## src/rtl/mem_port_arbiter_pkg.sv

```systemverilog
// Shared types for the unified memory port arbiter.
//   arb_state_t : arbiter FSM states
//   mem_txn_t   : one memory transaction as held in the mem_* registers
package mem_port_arbiter_pkg;

  localparam int PKG_ADDR_W = 32;
  localparam int PKG_DATA_W = 32;

  typedef enum logic [1:0] {
    IDLE    = 2'd0,
    BUSY_IF = 2'd1,
    BUSY_D  = 2'd2
  } arb_state_t;

  typedef struct packed {
    logic                    we;
    logic [PKG_ADDR_W-1:0]   addr;
    logic [PKG_DATA_W-1:0]   wdata;
    logic [PKG_DATA_W/8-1:0] be;
  } mem_txn_t;

endpackage

```

## src/rtl/mem_port_arbiter_if.sv

```systemverilog
// Bundle of requester and memory-side signals around the port arbiter.
//   if_*    : instruction fetch request/response
//   d_*     : load/store request/response
//   mem_*   : unified memory port
//   bus_err : timeout indication, stall_*_req : per-requester stall requests
// Modports: master = arbiter view, slave = requesters + memory view.
interface mem_port_arbiter_if #(
  parameter int ADDR_W = 32,
  parameter int DATA_W = 32
);
  logic              if_req;
  logic [ADDR_W-1:0] if_addr;
  logic [DATA_W-1:0] if_rdata;
  logic              if_valid;

  logic                d_req;
  logic                d_we;
  logic [ADDR_W-1:0]   d_addr;
  logic [DATA_W-1:0]   d_wdata;
  logic [DATA_W/8-1:0] d_be;
  logic [DATA_W-1:0]   d_rdata;
  logic                d_valid;

  logic                mem_req;
  logic                mem_we;
  logic [ADDR_W-1:0]   mem_addr;
  logic [DATA_W-1:0]   mem_wdata;
  logic [DATA_W/8-1:0] mem_be;
  logic                mem_ack;
  logic [DATA_W-1:0]   mem_rdata;

  logic bus_err;
  logic stall_if_req;
  logic stall_d_req;

  modport master (
    input  if_req, if_addr, d_req, d_we, d_addr, d_wdata, d_be, mem_ack, mem_rdata,
    output if_rdata, if_valid, d_rdata, d_valid,
           mem_req, mem_we, mem_addr, mem_wdata, mem_be,
           bus_err, stall_if_req, stall_d_req
  );

  modport slave (
    output if_req, if_addr, d_req, d_we, d_addr, d_wdata, d_be, mem_ack, mem_rdata,
    input  if_rdata, if_valid, d_rdata, d_valid,
           mem_req, mem_we, mem_addr, mem_wdata, mem_be,
           bus_err, stall_if_req, stall_d_req
  );
endinterface

```

## src/rtl/mem_port_arbiter_watchdog.sv

```systemverilog
// Transaction timeout counter for the memory port arbiter.
//   clk, nreset : clock, synchronous active-low reset
//   start_i     : transaction granted; zero the count and begin counting
//   clear_i     : transaction finished; stop counting
//   expire_o    : count reached TIMEOUT-1 while armed
module arb_watchdog #(
  parameter int TIMEOUT = 64
) (
  input  logic clk,
  input  logic nreset,
  input  logic start_i,
  input  logic clear_i,
  output logic expire_o
);
  logic [7:0] tmo_cnt_q;
  logic       armed_q;

  always_ff @(posedge clk) begin
    if (!nreset) begin
      tmo_cnt_q <= '0;
      armed_q   <= 1'b0;
    end else if (start_i) begin
      tmo_cnt_q <= '0;
      armed_q   <= 1'b1;
    end else if (clear_i) begin
      tmo_cnt_q <= '0;
      armed_q   <= 1'b0;
    end else if (armed_q) begin
      tmo_cnt_q <= tmo_cnt_q + 8'd1;
    end
  end

  assign expire_o = armed_q && (tmo_cnt_q == 8'(TIMEOUT - 1));
endmodule

```

## src/rtl/mem_port_arbiter.sv

```systemverilog
// Arbitrates the single unified memory port between instruction fetch and
// load/store. Data has priority; a starvation counter forces a fetch grant
// after MAX_STARVE consecutive data grants while fetch waits. One
// transaction in flight, variable-latency ack, watchdog abort.
//   clk, nreset : clock, synchronous active-low reset
//   bus         : requester + memory signals (master modport)
module mem_port_arbiter
  import mem_port_arbiter_pkg::*;
#(
  parameter int ADDR_W     = PKG_ADDR_W,
  parameter int DATA_W     = PKG_DATA_W,
  parameter int MAX_STARVE = 3,
  parameter int TIMEOUT    = 64
) (
  input  logic clk,
  input  logic nreset,
  mem_port_arbiter_if.master bus
);
  arb_state_t state_q;
  mem_txn_t   txn_q;
  logic       mem_req_q;
  logic [3:0] starve_cnt_q;

  logic grant_if, grant_d, busy, expire, done, abort;

  always_comb begin
    // Fetch wins when alone or when data has starved it long enough.
    grant_if = bus.if_req && (!bus.d_req || (starve_cnt_q == 4'(MAX_STARVE)));
    grant_d  = bus.d_req && !grant_if;
    busy     = (state_q != IDLE);
    done     = busy && (bus.mem_ack || expire);
    // A same-cycle ack beats the timeout.
    abort    = busy && expire && !bus.mem_ack;
  end

  arb_watchdog #(.TIMEOUT(TIMEOUT)) u_wdog (
    .clk      (clk),
    .nreset   (nreset),
    .start_i  ((state_q == IDLE) && (grant_if || grant_d)),
    .clear_i  (done),
    .expire_o (expire)
  );

  always_ff @(posedge clk) begin
    if (!nreset) begin
      state_q      <= IDLE;
      txn_q        <= '0;
      mem_req_q    <= 1'b0;
      starve_cnt_q <= '0;
    end else begin
      case (state_q)
        IDLE: begin
          if (grant_if) begin
            state_q      <= BUSY_IF;
            mem_req_q    <= 1'b1;
            txn_q.we     <= 1'b0;
            txn_q.addr   <= bus.if_addr;
            txn_q.wdata  <= '0;
            txn_q.be     <= '1;
            starve_cnt_q <= '0;
          end else if (grant_d) begin
            state_q     <= BUSY_D;
            mem_req_q   <= 1'b1;
            txn_q.we    <= bus.d_we;
            txn_q.addr  <= bus.d_addr;
            txn_q.wdata <= bus.d_wdata;
            txn_q.be    <= bus.d_be;
            if (bus.if_req && (starve_cnt_q < 4'(MAX_STARVE)))
              starve_cnt_q <= starve_cnt_q + 4'd1;
          end
        end
        BUSY_IF, BUSY_D: begin
          if (done) begin
            state_q   <= IDLE;
            mem_req_q <= 1'b0;
          end
        end
        default: begin
          state_q   <= IDLE;
          mem_req_q <= 1'b0;
        end
      endcase
    end
  end

  assign bus.mem_req   = mem_req_q;
  assign bus.mem_we    = txn_q.we;
  assign bus.mem_addr  = txn_q.addr;
  assign bus.mem_wdata = txn_q.wdata;
  assign bus.mem_be    = txn_q.be;

  // Completion is combinational on the ack (or expiry) cycle.
  assign bus.if_valid = (state_q == BUSY_IF) && done;
  assign bus.d_valid  = (state_q == BUSY_D) && done;
  assign bus.bus_err  = abort;
  assign bus.if_rdata = abort ? '0 : bus.mem_rdata;
  assign bus.d_rdata  = abort ? '0 : bus.mem_rdata;

  assign bus.stall_if_req = bus.if_req && !bus.if_valid;
  assign bus.stall_d_req  = bus.d_req && !bus.d_valid;
endmodule

```

## src/flat_wrapper.sv

```systemverilog
// flat-port wrapper written by rule: the top's interface ports become plain ports
module mem_port_arbiter_flat import mem_port_arbiter_pkg::*;
#(
  parameter int ADDR_W     = PKG_ADDR_W,
  parameter int DATA_W     = PKG_DATA_W,
  parameter int MAX_STARVE = 3,
  parameter int TIMEOUT    = 64
)
  (clk, nreset, bus_if_req, bus_if_addr, bus_d_req, bus_d_we, bus_d_addr, bus_d_wdata, bus_d_be, bus_mem_ack, bus_mem_rdata, bus_if_rdata, bus_if_valid, bus_d_rdata, bus_d_valid, bus_mem_req, bus_mem_we, bus_mem_addr, bus_mem_wdata, bus_mem_be, bus_bus_err, bus_stall_if_req, bus_stall_d_req);
  mem_port_arbiter_if #(.ADDR_W(ADDR_W), .DATA_W(DATA_W)) bus_i ();
  input  logic clk;
  input  logic nreset;
  input wire logic [$bits(bus_i.if_req)-1:0] bus_if_req;
  input wire logic [$bits(bus_i.if_addr)-1:0] bus_if_addr;
  input wire logic [$bits(bus_i.d_req)-1:0] bus_d_req;
  input wire logic [$bits(bus_i.d_we)-1:0] bus_d_we;
  input wire logic [$bits(bus_i.d_addr)-1:0] bus_d_addr;
  input wire logic [$bits(bus_i.d_wdata)-1:0] bus_d_wdata;
  input wire logic [$bits(bus_i.d_be)-1:0] bus_d_be;
  input wire logic [$bits(bus_i.mem_ack)-1:0] bus_mem_ack;
  input wire logic [$bits(bus_i.mem_rdata)-1:0] bus_mem_rdata;
  output wire logic [$bits(bus_i.if_rdata)-1:0] bus_if_rdata;
  output wire logic [$bits(bus_i.if_valid)-1:0] bus_if_valid;
  output wire logic [$bits(bus_i.d_rdata)-1:0] bus_d_rdata;
  output wire logic [$bits(bus_i.d_valid)-1:0] bus_d_valid;
  output wire logic [$bits(bus_i.mem_req)-1:0] bus_mem_req;
  output wire logic [$bits(bus_i.mem_we)-1:0] bus_mem_we;
  output wire logic [$bits(bus_i.mem_addr)-1:0] bus_mem_addr;
  output wire logic [$bits(bus_i.mem_wdata)-1:0] bus_mem_wdata;
  output wire logic [$bits(bus_i.mem_be)-1:0] bus_mem_be;
  output wire logic [$bits(bus_i.bus_err)-1:0] bus_bus_err;
  output wire logic [$bits(bus_i.stall_if_req)-1:0] bus_stall_if_req;
  output wire logic [$bits(bus_i.stall_d_req)-1:0] bus_stall_d_req;
  assign bus_i.if_req = bus_if_req;
  assign bus_i.if_addr = bus_if_addr;
  assign bus_i.d_req = bus_d_req;
  assign bus_i.d_we = bus_d_we;
  assign bus_i.d_addr = bus_d_addr;
  assign bus_i.d_wdata = bus_d_wdata;
  assign bus_i.d_be = bus_d_be;
  assign bus_i.mem_ack = bus_mem_ack;
  assign bus_i.mem_rdata = bus_mem_rdata;
  assign bus_if_rdata = bus_i.if_rdata;
  assign bus_if_valid = bus_i.if_valid;
  assign bus_d_rdata = bus_i.d_rdata;
  assign bus_d_valid = bus_i.d_valid;
  assign bus_mem_req = bus_i.mem_req;
  assign bus_mem_we = bus_i.mem_we;
  assign bus_mem_addr = bus_i.mem_addr;
  assign bus_mem_wdata = bus_i.mem_wdata;
  assign bus_mem_be = bus_i.mem_be;
  assign bus_bus_err = bus_i.bus_err;
  assign bus_stall_if_req = bus_i.stall_if_req;
  assign bus_stall_d_req = bus_i.stall_d_req;
  mem_port_arbiter #(.ADDR_W(ADDR_W), .DATA_W(DATA_W), .MAX_STARVE(MAX_STARVE), .TIMEOUT(TIMEOUT)) u_core (.clk(clk), .nreset(nreset), .bus(bus_i));
endmodule
```

## config.mk

```make
export PLATFORM = asap7
export DESIGN_NAME = mem_port_arbiter_flat
export DESIGN_NICKNAME = d
export VERILOG_FILES = /design/src/rtl/mem_port_arbiter_pkg.sv /design/src/rtl/mem_port_arbiter_if.sv /design/src/rtl/mem_port_arbiter_watchdog.sv /design/src/rtl/mem_port_arbiter.sv /design/src/flat_wrapper.sv
export SDC_FILE = /design/constraint.sdc
export NUM_CORES = 1
export LEC_CHECK = 0
export BUFFER_PORTS_ARGS = -buffer_cell BUFx2_ASAP7_75t_R
export CELL_PAD_IN_SITES_DETAIL_PLACEMENT = 1
export CELL_PAD_IN_SITES_GLOBAL_PLACEMENT = 1
export CORE_MARGIN = 1
export CORE_UTILIZATION = 34
export CORNER = WC
export DETAILED_ROUTE_END_ITERATION = 8
export GPL_TIMING_DRIVEN = 1
export PLACE_DENSITY = 0.85
export SYNTH_ARGS = -nofsm -noshare
export SYNTH_HDL_FRONTEND = slang
export SYNTH_SLANG_ARGS = --single-unit
```

## constraint.sdc

```tcl
# times in ps, capacitances in fF
create_clock -name clk -period 600 [get_ports clk]
set_input_delay 60 -clock clk [delete_from_list [all_inputs] [get_ports clk]]
set_output_delay 60 -clock clk [all_outputs]
set_load 0.5 [all_outputs]
```

==> impl_metrics.json, run 1 <==
{
  "cts_buffers": 9,
  "n_antenna_cell": 0,
  "grt_util_all_layers_pct": 9.14,
  "tritoncts": "done",
  "core_um2": 185,
  "pre_cts_slack_ps": 103,
  "fin_area_um2": 84.3,
  "fin_nets": 875,
  "synthTopCellsByArea": "DFFHQNx1 (38%), BUFx2 (11%), AO221x1 (7.2%)",
  "m4_usage_pct": 4.69,
  "drc": 0,
  "drt_iter0_markers": 158,
  "yosys_register_bits": 85,
  "setup_viol": 0,
  "drv_slew": 0,
  "dr.pass1.iters": 4,
  "globalRouteOverflowTotal": 0,
  "post-route-period-util_pct": 96.4,
  "grt_max_degree": 41,
  "wl_per_cell_um": 2.30,
  "grt_pass1_wl_um": 2890,
  "power.sequential.fraction_pct": 45.6,
  "fin_cells": 842,
  "die_h_um": 15.8,
  "seq_area_frac_synth_pct": 38.4,
  "end_kind": "output port",
  "slew_headroom_pct": 33.6,
  "io_pins": 277,
  "cts-root-buf": "BUFx4",
  "internal_power_mw": 0.246,
  "drv_cap": 0,
  "die_w_um": 15.8,
  "async_flop_share_pct": 0,
  "fin_worst_skew_ps": 7.48,
  "grt-busiest-layer": "M2",
  "synth_cell_type_count": 29,
  "placed_cells": 789,
  "start_kind": "register",
  "totalNegativeSetupSlack_ps": 0,
  "synthesis.area_um2": 64.5,
  "grt_pass1_vias": 5555,
  "powerDensity_nw_per_um2": 4000,
  "drive_gt1_share_pct": 54.6,
  "layout_min_cycle_time_ps": 578,
  "routed_wl_um": 1940,
  "dieArea_um2": 249,
  "dpl_cell_area_um2": 79.3,
  "ys_warn_count": 1,
  "grtUsagem2_pct": 18.2,
  "syn_inst": 517,
  "synth_top_area_share_pct": 38.4,
  "rows": 50,
  "rsz0062_at_grt": "false",
  "p_sw_mw": 0.0899,
  "worst_hold_slack_ps": 14.3,
  "synthesis.nets": 655,
  "dp_hpwl_um": 1410,
  "fin_util_pct": 45.5,
  "max_freq_ghz": 1.73,
  "vias_per_cell": 6.70,
  "p_leak_nw": 1020,
  "initial_core_util_pct": 34.9,
  "hp-class": "input port to register",
  "p_clk_share_pct": 28.7,
  "clkLatencyLatePin_ps": 95,
  "criticalPathCategory": "register to output port",
  "status": "completed",
  "ant_nets": 0,
  "clock_path_buffers": 2,
  "share_comb_of_total_power_pct": 25.7,
  "clock-sinks": 85,
  "ys.flop_type": "DFFHQNx1",
  "p_sw_share_pct": 26.7,
  "avgSynthCellArea_um2": 0.125,
  "max-vdd-ir-drop_v": 0.00103,
  "gp_congestion": 0.591,
  "hold_viol": 0,
  "cp_max_fo": 17,
  "gr-usage-m3_pct": 17.0,
  "total_power_mw": 0.337,
  "cts_max_level": 3,
  "critical_path_required_ps": 540,
  "port_buffers": 276,
  "area_growth_pct": 30.6,
  "max_slew.worst_pin.slew_ps": 213,
  "yosysTopAreaCell": "DFFHQNx1",
  "vias": 5640,
  "layout_setup_ws_ps": 21.6,
  "path_clk_slew_ps": 41,
  "arrival_ps": 518
}
[cell usage in the layout (no fill, tap or decap)]
master | synthesis | layout
INVx3 | 0 | 2
NOR2x1 | 3 | 3
OR3x1 | 4 | 4
BUFx4f | 0 | 1
OAI21x1 | 5 | 5
AND2x2 | 8 | 8
AO32x1 | 34 | 34
AND4x1 | 33 | 33
OR2x2 | 5 | 5
INVx1 | 76 | 76
NAND2x1 | 13 | 13
OR5x1 | 1 | 1
BUFx24 | 0 | 1
OR4x1 | 2 | 2
XOR2x2 | 4 | 4
AO221x1 | 32 | 32
AOI21x1 | 1 | 1
AND2x4 | 29 | 29
BUFx5 | 0 | 1
AO21x1 | 7 | 7
INVx5 | 0 | 1
BUFx10 | 0 | 2
NOR2x2 | 1 | 1
BUFx2 | 101 | 320
AND3x4 | 1 | 1
NAND3x1 | 1 | 1
BUFx6f | 1 | 1
OA21x2 | 11 | 11
OR2x6 | 1 | 2
BUFx4 | 0 | 9
INVx2 | 1 | 1
DFFHQNx1 | 85 | 85
OA211x2 | 5 | 5
AND3x1 | 40 | 40
[critical path: stages, from the launching register on]
cell	delay [ps]
DFFHQNx1	97
OR5x1	101
OR4x1	84
OR2x6	68
AND2x2	43
BUFx2	30
[state kept, by name, summed over array words and instances, names as in the netlist]
register,flops
u_core.u_wdog.armed_q,1
u_core.state_q,2
u_core.bus.mem_wdata,32
u_core.starve_cnt_q,4
u_core.bus.mem_we,1
u_core.bus.mem_req,1
u_core.bus.mem_be,4
u_core.bus.mem_addr,32
u_core.u_wdog.tmo_cnt_q,8
[synthesized netlist by cell type, types with 7 or more instances]
library cell,number
AND3x1,40
AND2x4,29
AND2x2,8
BUFx2,101
AO32x1,34
AND4x1,33
DFFHQNx1,85
INVx1,76
BUFx3,9
AO221x1,32
NAND2x1,13
AO21x1,7
OA21x2,11
[power by group through the flow]
stage / Clock [mW] / Combinational, mW / Sequential, mW
global placement: 0 / 0.0827 / 0.160
detailed placement: 0 / 0.0833 / 0.160
finish: 0.0967 / 0.0867 / 0.154
CTS: 0.0980 / 0.0871 / 0.154
floorplan: 0 / 0.0570 / 0.159
global route: 0.102 / 0.0917 / 0.155
[final timing paths]
path	startpoint	endpoint	slack (ps)	cells after the start
setup / recovery	u_core.u_wdog.tmo_cnt_q[1]	bus_d_rdata[0]	22	5
hold / removal	bus_if_addr[25]	u_core.bus.mem_addr[25]	14	3
hold reg to reg	u_core.bus.mem_wdata[2]	u_core.bus.mem_wdata[2]	94	2
setup reg to reg	u_core.state_q[1]	u_core.bus.mem_wdata[7]	105	4
[layer usage]
layer / wire length, um / vias up
M4: 218 / 211
M6: 0 / 0
M2: 668 / 2824
M3: 847 / 448
M1: - / 2155
M7: 0 / -
M5: 205 / 2
[what timing repair did]
| item | CTS | global route |
|---|---|---|
| gates resized for setup | 0 | 2 |
| endpoints found under the setup margin | 64 | 64 |
| hold buffers | 33 | 0 |
| hold endpoints to repair | 33 | 0 |
| pin swaps | 2 | 2 |
| setup buffers | 1 | 2 |
| cloned | 0 | 1 |
[cells by family (layout without fill, tap and decap cells)]
| logic type | after synthesis | in the layout | share of synthesized area (%) |
|---|---|---|---|
| flops | 85 | 85 | 38.4 |
| compound gates | 95 | 95 | 18.1 |
| simple gates | 142 | 143 | 23.2 |
| xor+xnor | 4 | 4 | 0.994 |
| buf+inv | 191 | 415 | 19.3 |
[final cells by class]
class,count,area (um2)
clock buffer,13,1.88
clock inverter,3,0.248
fill,1275,101
inverter,77,3.38
multi-input combinational,242,27.5
sequential,85,24.8
tap,100,2.92
timing repair buffer,322,23.6
Note: power is estimated with default switching activity, not from simulation.
==> run 2, diff against run 1 <==
- PLACE_DENSITY: 0.85 -> default
- PLACE_DENSITY_LB_ADDON: default -> 0.1
==> run 2 against run 1 <==
Critical path depth is the same. Largest power group unchanged. Critical endpoint is now bus_d_rdata[31]. Global-route usage is 0.11 points lower. Setup slack improved by 8.4 ps. Critical path type unchanged. Power rose by 1.4%. Routed wire length fell by 1.0%.
==> impl_metrics.json, run 2 (synthesis gave the netlist of run 1 again) <==
{
  "vias_per_cell": 6.59,
  "cts_max_level": 3,
  "totalNegativeSetupSlack_ps": 0,
  "m4_length_um": 244,
  "globalRouteOverflowTotal": 0,
  "power.sequential.fraction_pct": 45.0,
  "layout_commonest_cell": "BUFx2",
  "grtUsagem2_pct": 19.3,
  "wl_m2_um": 678,
  "vias": 5559,
  "p_sw_share_pct": 26.1,
  "wl_m3_um": 824,
  "grt_max_degree": 54,
  "cp_max_fo": 17,
  "crit_top_cell": "AND2x2",
  "path_clk_slew_ps": 40,
  "hold_depth": 3,
  "fin_nets": 877,
  "post-route-period-util_pct": 95.0,
  "hold_viol": 0,
  "cp_slowest_cell": "DFFHQNx1",
  "hp-class": "input port to register",
  "routed_wl_um": 1920,
  "grt_util_all_layers_pct": 9.02,
  "reg2reg_depth": 5,
  "core_um2": 185,
  "rows": 50,
  "drv_cap": 0,
  "p_sw_mw": 0.0891,
  "criticalPathCategory": "register to output port",
  "fin_worst_skew_ps": 6.03,
  "dr.pass1.iters": 6,
  "gp_congestion": 0.565,
  "powerDensity_nw_per_um2": 4050,
  "ant_nets": 0,
  "fin_cells": 843,
  "internal_power_mw": 0.252,
  "grt-busiest-layer": "M2",
  "tritoncts": "done",
  "cts-root-buf": "BUFx4",
  "max_freq_ghz": 1.75,
  "arrival_ps": 510,
  "gr-usage-m3_pct": 16.5,
  "clock_path_buffers": 2,
  "p_leak_nw": 1030,
  "share_comb_of_total_power_pct": 25.5,
  "cp_num_buf_inv": 1,
  "start_kind": "register",
  "slew_headroom_pct": 27.8,
  "clkLatencyLatePin_ps": 95,
  "drive_gt1_share_pct": 54.6,
  "die_w_um": 15.8,
  "io_pins": 277,
  "layout_min_cycle_time_ps": 570,
  "area_growth_pct": 31.0,
  "critical_path_required_ps": 540,
  "max-vdd-ir-drop_v": 0.00131,
  "m4_usage_pct": 4.05,
  "setup_viol": 0,
  "drt_iter0_markers": 157,
  "port_buffers": 276,
  "p_clk_share_pct": 29.6,
  "n_antenna_cell": 0,
  "rsz0062_at_grt": "false",
  "status": "completed",
  "wl_per_cell_um": 2.28,
  "grt_pass1_vias": 5498,
  "cpPeakStageDelay_ps": 124,
  "cp_cell_sequence": "AND2x2 -> OR4x1 -> OR2x6 -> AND2x2 -> BUFx2",
  "clock-sinks": 85,
  "placed_cells": 789,
  "end_kind": "output port",
  "dieArea_um2": 249,
  "cp_num_cells": 5,
  "final_cell_mix": "BUFx2 (320), DFFHQNx1 (85), INVx1 (76)",
  "drc": 0,
  "die_h_um": 15.8,
  "initial_core_util_pct": 34.9,
  "cp_top_family": "simple AND/OR/NAND/NOR gates",
  "max_slew.worst_pin.slew_ps": 231,
  "drv_slew": 0,
  "grt_pass1_wl_um": 2860,
  "cts_buffers": 9,
  "dp_hpwl_um": 1410
}
[run 2: cell count changes in the layout (fill, tap and decap cells not counted)]
cell    before  now
BUFx24       1    2
BUFx3        0    3
BUFx4f       1    0
BUFx10       2    1
BUFx5        1    0
[run 2: cell type report]
| class | count | area, um2 |
|---|---|---|
| multi-input combinational | 242 | 27.5 |
| timing repair buffer | 324 | 23.7 |
| tap | 100 | 2.92 |
| sequential | 85 | 24.8 |
| clock inverter | 3 | 0.248 |
| inverter | 77 | 3.38 |
| clock buffer | 12 | 2.00 |
| fill | 1329 | 101 |
[run 2: power groups by stage]
stage	combinational (mW)	clock (mW)	sequential, mW
3_3_place_gp	0.0833	0	0.160
6_report	0.0872	0.101	0.154
2_1_floorplan	0.0570	0	0.159
4_1_cts	0.0877	0.103	0.154
3_5_place_dp	0.0836	0	0.160
5_1_grt	0.0924	0.107	0.154
[run 2: repair_timing]
| item | in CTS | in global routing |
|---|---|---|
| setup endpoints to repair | 64 | 64 |
| hold buffers | 33 | 0 |
| endpoints found under the hold margin | 33 | 0 |
| pin swaps | 0 | 2 |
| setup buffers | 1 | 4 |
| resized for setup | 2 | 0 |
| gates cloned | 1 | 0 |
[run 2: final timing paths]
kind | slack, ps | endpoint | from
hold / removal | 16 | u_core.bus.mem_addr[22] | bus_if_addr[22]
hold reg to reg | 94 | u_core.bus.mem_wdata[25] | u_core.bus.mem_wdata[25]
setup reg to reg | 114 | u_core.bus.mem_addr[7] | u_core.state_q[1]
setup / recovery | 30 | bus_d_rdata[31] | u_core.state_q[1]
[run 2: metrics by stage]
stage	area [um2]	power, mW	setup slack [ps]	hold WS (ps)	util, %
6_report	84.5	0.342	30.1	16.2	45.6
3_3_place_gp	79.3	0.243	104	93.8	42.8
2_1_floorplan	64.5	0.216	129	92.6	-
5_1_grt	84.5	0.353	8.95	8.37	45.6
4_1_cts	84.2	0.345	3.35	12.1	45.5
3_5_place_dp	79.3	0.243	97.2	94.6	42.8
[run 2: worst reg2reg max path, stage by stage, from the launching register on]
cell and delay, ps:
DFFHQNx1 125, OA211x2 73, AND2x2 85, BUFx6f 74, AND4x1 75, AO221x1 33
[run 2: routing by layer]
layer | share of wire [%] | vias up
M7 | 0 | -
M1 | - | 2158
M5 | 9.0 | 0
M6 | 0 | 0
M2 | 35 | 2773
M4 | 13 | 174
M3 | 43 | 454
